===== config.mk =====
export PLATFORM = asap7
export DESIGN_NAME = exec_sched
export DESIGN_NICKNAME = d
export VERILOG_FILES = /design/src/rtl/exec_sched.sv
export SDC_FILE = /design/constraint.sdc
export NUM_CORES = 1
export LEC_CHECK = 0
export ABC_CLOCK_PERIOD_IN_PS = 283
export BUFFER_PORTS_ARGS = -buffer_cell BUFx2_ASAP7_75t_R
export CAP_MARGIN = 20
export CORE_MARGIN = 1
export CORE_UTILIZATION = 45
export CORNER = BC
export DETAILED_ROUTE_END_ITERATION = 6
export PLACE_DENSITY_LB_ADDON = 0.1
export SYNTH_ARGS = -nofsm -noshare
export SYNTH_HDL_FRONTEND = slang
export SYNTH_SLANG_ARGS = --single-unit

===== constraint.sdc =====
# times in ps, capacitances in fF
create_clock -name clk -period 283 [get_ports clk]
set_clock_uncertainty 15 [all_clocks]
set_input_delay 56.6 -clock clk [delete_from_list [all_inputs] [get_ports clk]]
set_output_delay 56.6 -clock clk [all_outputs]
set_load 1 [all_outputs]

===== src/rtl/exec_sched.sv =====
// exec1 issue/hazard controller: load-use bubble insertion, registered forwarding selects,
// and multi-cycle multiply sequencing. Optional stall counters under EXEC_SCHED_PERF_EN.
module exec_sched #(
  parameter int REG_ADDR = 5,
  parameter int MUL_LAT  = 4
) (
  input  logic                clk,
  input  logic                reset,
  input  logic                id_valid,
  input  logic [REG_ADDR-1:0] id_rs1,
  input  logic [REG_ADDR-1:0] id_rs2,
  input  logic                id_uses_rs2,
  input  logic                id_is_mul,
  input  logic [REG_ADDR-1:0] ex_dst_reg,
  input  logic                ex_regwrite,
  input  logic                ex_do_read,
  input  logic [REG_ADDR-1:0] mem_dst_reg,
  input  logic                mem_regwrite,
  output logic [1:0]          forward_src1,
  output logic [1:0]          forward_src2,
  output logic                stall_id,
  output logic                ex_bubble,
  output logic                ex_we,
  output logic                busy
`ifdef EXEC_SCHED_PERF_EN
  ,
  output logic [31:0]         perf_lu_stalls,
  output logic [31:0]         perf_mul_stalls
`endif
);

  typedef enum logic {IDLE = 1'b0, MUL_BUSY = 1'b1} state_t;

  localparam logic [3:0] CNT_INIT = 4'(MUL_LAT - 1);
  localparam logic [1:0] SEL_REG  = 2'd0;
  localparam logic [1:0] SEL_MEM  = 2'd1;
  localparam logic [1:0] SEL_WB   = 2'd2;

  state_t      state_q, state_d;
  logic [3:0]  cnt_q, cnt_d;
  logic [1:0]  fwd1_q, fwd1_d;
  logic [1:0]  fwd2_q, fwd2_d;

  logic rs1_ex, rs2_ex, rs1_mem, rs2_mem, load_use;

  function automatic logic src_match(input logic [REG_ADDR-1:0] rs,
                                     input logic [REG_ADDR-1:0] dst,
                                     input logic                wr);
    return wr && (dst != '0) && (rs == dst);
  endfunction

  // The youngest producer (the instruction now in ID/EX) wins over the older one.
  function automatic logic [1:0] fwd_sel(input logic hit_ex, input logic hit_mem);
    if (hit_ex)       return SEL_MEM;
    else if (hit_mem) return SEL_WB;
    else              return SEL_REG;
  endfunction

  always_comb begin
    rs1_ex   = src_match(id_rs1, ex_dst_reg, ex_regwrite);
    rs2_ex   = id_uses_rs2 && src_match(id_rs2, ex_dst_reg, ex_regwrite);
    rs1_mem  = src_match(id_rs1, mem_dst_reg, mem_regwrite);
    rs2_mem  = id_uses_rs2 && src_match(id_rs2, mem_dst_reg, mem_regwrite);
    load_use = id_valid && ex_do_read && (rs1_ex || rs2_ex);
  end

  always_ff @(posedge clk) begin
    if (!reset) begin
      state_q <= IDLE;
      cnt_q   <= '0;
      fwd1_q  <= SEL_REG;
      fwd2_q  <= SEL_REG;
    end else begin
      state_q <= state_d;
      cnt_q   <= cnt_d;
      fwd1_q  <= fwd1_d;
      fwd2_q  <= fwd2_d;
    end
  end

  always_comb begin
    state_d = state_q;
    cnt_d   = cnt_q;
    fwd1_d  = fwd1_q;
    fwd2_d  = fwd2_q;
    unique case (state_q)
      IDLE: begin
        fwd1_d = SEL_REG;
        fwd2_d = SEL_REG;
        if (id_valid && !load_use) begin
          fwd1_d = fwd_sel(rs1_ex, rs1_mem);
          fwd2_d = fwd_sel(rs2_ex, rs2_mem);
          if (id_is_mul) begin
            state_d = MUL_BUSY;
            cnt_d   = CNT_INIT;
          end
        end
      end
      MUL_BUSY: begin
        // Selects stay put so the operand muxes keep feeding the multiplier.
        cnt_d = cnt_q - 4'd1;
        if (cnt_q == 4'd1) state_d = IDLE;
      end
      default: state_d = IDLE;
    endcase
  end

  always_comb begin
    stall_id  = 1'b0;
    ex_bubble = 1'b0;
    ex_we     = 1'b1;
    busy      = 1'b0;
    unique case (state_q)
      IDLE: begin
        stall_id  = load_use;
        ex_bubble = load_use;
      end
      MUL_BUSY: begin
        stall_id = 1'b1;
        ex_we    = 1'b0;
        busy     = 1'b1;
      end
      default: ;
    endcase
  end

  assign forward_src1 = fwd1_q;
  assign forward_src2 = fwd2_q;

`ifdef EXEC_SCHED_PERF_EN
  logic [31:0] lu_cnt_q, lu_cnt_d;
  logic [31:0] mul_cnt_q, mul_cnt_d;

  always_comb begin
    lu_cnt_d  = lu_cnt_q;
    mul_cnt_d = mul_cnt_q;
    if ((state_q == IDLE) && load_use && (lu_cnt_q != 32'hFFFF_FFFF))
      lu_cnt_d = lu_cnt_q + 32'd1;
    if ((state_q == MUL_BUSY) && (mul_cnt_q != 32'hFFFF_FFFF))
      mul_cnt_d = mul_cnt_q + 32'd1;
  end

  always_ff @(posedge clk) begin
    if (!reset) begin
      lu_cnt_q  <= '0;
      mul_cnt_q <= '0;
    end else begin
      lu_cnt_q  <= lu_cnt_d;
      mul_cnt_q <= mul_cnt_d;
    end
  end

  assign perf_lu_stalls  = lu_cnt_q;
  assign perf_mul_stalls = mul_cnt_q;
`endif

endmodule

==> run_results.csv <==
group,metric,value,unit
status,outcome,"completed",
setup_path,crit_chain,"BUFx2 > XOR2x1 > OR5x1 > OA21x2 > NOR2x1 > AND3x1 > BUFx2",
synthesis,yosysTopAreaCell,"DFFHQNx1",
setup_path,cp-end-kind,"output port",
setup_path,cp_top_family,"simple AND/OR/NAND/NOR gates",
cts,postCtsHoldBufs,0,
synthesis,yosysSeqAreaShare,23.0,%
die,die_w,7.03,um
synthesis,ys_ff_latch,9,
sta,hold_violations,0,
route,wl_m2,84,um
placement,place_inst,161,
synthesis,syn_inst,90,
cts,cts_tree,"built",
cts,htree_levels,1,
synthesis,synth.area.top_cells,"DFFHQNx1 (23%), XNOR2x2 (17%), XOR2x2 (9.9%)",
global_routing,grt-ovfl-total,0,
route,drtIter0Drc,21,
die,start_util,47.2,%
sta,max_freq,3.79,GHz
cells_and_area,layout-drive-gt1-share,61.2,%
route,via_count,941,
die,ios,36,
cells_and_area,synthToLayoutAreaGrowth,34.3,%
power_and_ir_drop,p_clk_share,25.1,%
synthesis,synth_top_area_share,23.0,%
placement,hpwl,206,um
cts,ctsLongestPathBuffers,2,
cts,clock_sinks,9,
setup_path,startpoint_type,"input pin",
power_and_ir_drop,power_density,9490,nW/um^2
cts,cts_buffers,3,
die,die_area,49.4,um^2
cells_and_area,final_common_cell,"BUFx2",
power_and_ir_drop,power_frac_comb,37.5,%
cells_and_area,nFillCells,145,
cts,path_clk_slew,13,ps
placement,port_buffers,35,
global_routing,grt_max_degree,13,
sta,min_period_over_period,93.2,%
cts,insertion_delay,29,ps
synthesis,synth.distinct_cells,23,
setup_path,worstPathRequired,211,ps
setup_path,cp_slowest_stage_delay,38,ps
sta,slew_viol_final,0,
sta,rsz0062_at_grt,"no",
synthesis,yosys_warnings,1,
power_and_ir_drop,internal_power,0.000104,W
global_routing,grt_pass1_vias,1021,
cells_and_area,diodes,0,
cts,post-cts-setup-buffers,0,
cells_and_area,fin_cells,165,
power_and_ir_drop,switching_share,28.4,%
sta,slew_headroom,87.9,%
synthesis,syn_area_per_cell,0.127,um^2
setup_path,path_class,"input pin to output port",
cts,cts_resized,0,
route,final_antenna_net_count,0,
synthesis,netlist_area,11.4,um^2
route,route.m4.wl,24,um
die,die_y,7.03,um
cells_and_area,fin_nets,158,
power_and_ir_drop,power_leakage,10.2,nW
route,avgRoutedWirePerCell,1.42,um
global_routing,grt_pass1_wl,393,um
synthesis,synth_nets,118,
sta,finalSetupViolCount,0,
die,rows,18,
setup_path,path_common_cell,"BUFx2",
power_and_ir_drop,p_sw,0.0000412,W
sta,tns,0,ps
power_and_ir_drop,power_frac_seq,37.4,%
route,drc,0,
global_routing,track_usage,6.16,%
power_and_ir_drop,ir_worst_vdd,3.31,mV
min_path,hold_path.class,"flip-flop to flip-flop",
sta,tightest_slew,38.7,ps
run,max-cap-violations,0,
setup_path,path_buf_inv,2,
route,wl_m3,100,um
setup_path,cp.arrival,192,ps
setup_path,cp_max_fo,4,
route,vias_per_cell,5.70,
sta,fin_crit,264,ps
placement,globalplace.congestion,0.492,
cells_and_area,final_cell_mix,"BUFx2 (39), INVx1 (12), XNOR2x2 (12), OA21x2 (9), DFFHQNx1 (9)",
die,core_area,24.1,um^2
cts,root_buffer,"BUFx2",
route,drt_first_pass_iters,3,
route,wl,234,um
setup_path,crit_slowest_cell,"OR5x1",
==> Yosys cell counts <==
| cell | count |
|---|---|
| INVx1 | 12 |
| XNOR2x2 | 12 |
| DFFHQNx1 | 9 |
| OA21x2 | 9 |
| XOR2x2 | 7 |
| NAND2x1 | 5 |
| OA211x2 | 5 |
| NOR2x1 | 4 |
| AND3x1 | 3 |
| AND4x1 | 3 |
| OR3x1 | 3 |
| OR5x1 | 3 |
| AND2x2 | 2 |
| OR2x2 | 2 |
| OR4x1 | 2 |
| XOR2x1 | 2 |
| AND5x1 | 1 |
| AO21x1 | 1 |
| AOI22x1 | 1 |
| BUFx2 | 1 |
| OA22x2 | 1 |
| OAI22x1 | 1 |
| OR3x2 | 1 |
==> cells by family (layout without fill, tap and decap cells) <==
| kind of cell | after synthesis | count (layout) | synth area share [%] |
|---|---|---|---|
| AO/OA/AOI/OAI | 18 | 18 | 17.8 |
| AND/OR/NAND/NOR | 29 | 29 | 24.1 |
| flip-flops | 9 | 9 | 23.0 |
| XOR/XNOR | 21 | 21 | 29.8 |
| buffers and inverters | 13 | 52 | 5.25 |
==> power groups by stage <==
stage	clock network (W)	logic [W]	registers [W]
finish	0.0000364	0.0000544	0.0000543
global route	0.0000381	0.0000568	0.0000545
CTS	0.0000363	0.0000547	0.0000543
detailed placement	0	0.0000545	0.0000558
global placement	0	0.0000542	0.0000557
floorplan	0	0.0000367	0.0000556
==> state kept, by name, summed over array words and instances, names as in the netlist <==
signal,cells
forward_src2,2
forward_src1,2
state_q,1
cnt_q,4
==> worst paths after layout <==
kind / slack, ps / depth (start not counted) / end / startpoint
hold reg to reg: 30 / 2 / forward_src1[0]$_SDFFE_PN0N_ / forward_src1[0]$_SDFFE_PN0N_
hold / removal: 30 / 2 / forward_src1[0]$_SDFFE_PN0N_ / forward_src1[0]$_SDFFE_PN0N_
setup / recovery: 19 / 7 / ex_bubble / ex_dst_reg[1]
setup reg to reg: 113 / 5 / forward_src1[1]$_SDFFE_PN0N_ / state_q$_SDFF_PN0_
==> layer usage <==
metal	GRT usage, %	share of wire (%)	vias to the layer above
M7	0	0	-
M6	0	0	0
M5	3.79	10	0
M4	3.96	10	27
M3	11.2	43	56
M2	11.7	36	473
M1	-	-	385
==> tightest hold or removal path: stages, from the launching register on <==
cell and delay, ps:
DFFHQNx1 37, OA22x2 14, NOR2x1 6
==> through the flow <==
stage	total power [W]	worst slack (ps)	hold WS [ps]	utilization (%)	cell area, um^2
floorplan	0.0000923	53.6	28.9	-	11.4
global placement	0.000110	20.9	29.8	62.1	15.0
detailed placement	0.000110	20.3	30.3	62.1	15.0
CTS	0.000145	19.4	30.5	63.3	15.3
global route	0.000149	16.1	32.6	63.3	15.3
finish	0.000145	19.3	30.4	63.3	15.3
==> cell type report <==
class,instances,area (um^2),area share [%]
multi-input cells,68,8.16,53.4
inverters,12,0.525,3.43
well taps,36,1.05,6.86
flip-flops and latches,9,2.62,17.2
repair buffers,36,2.64,17.3
clock buffers,4,0.292,1.91
No activity file was read; power rests on OpenSTA's default activity.
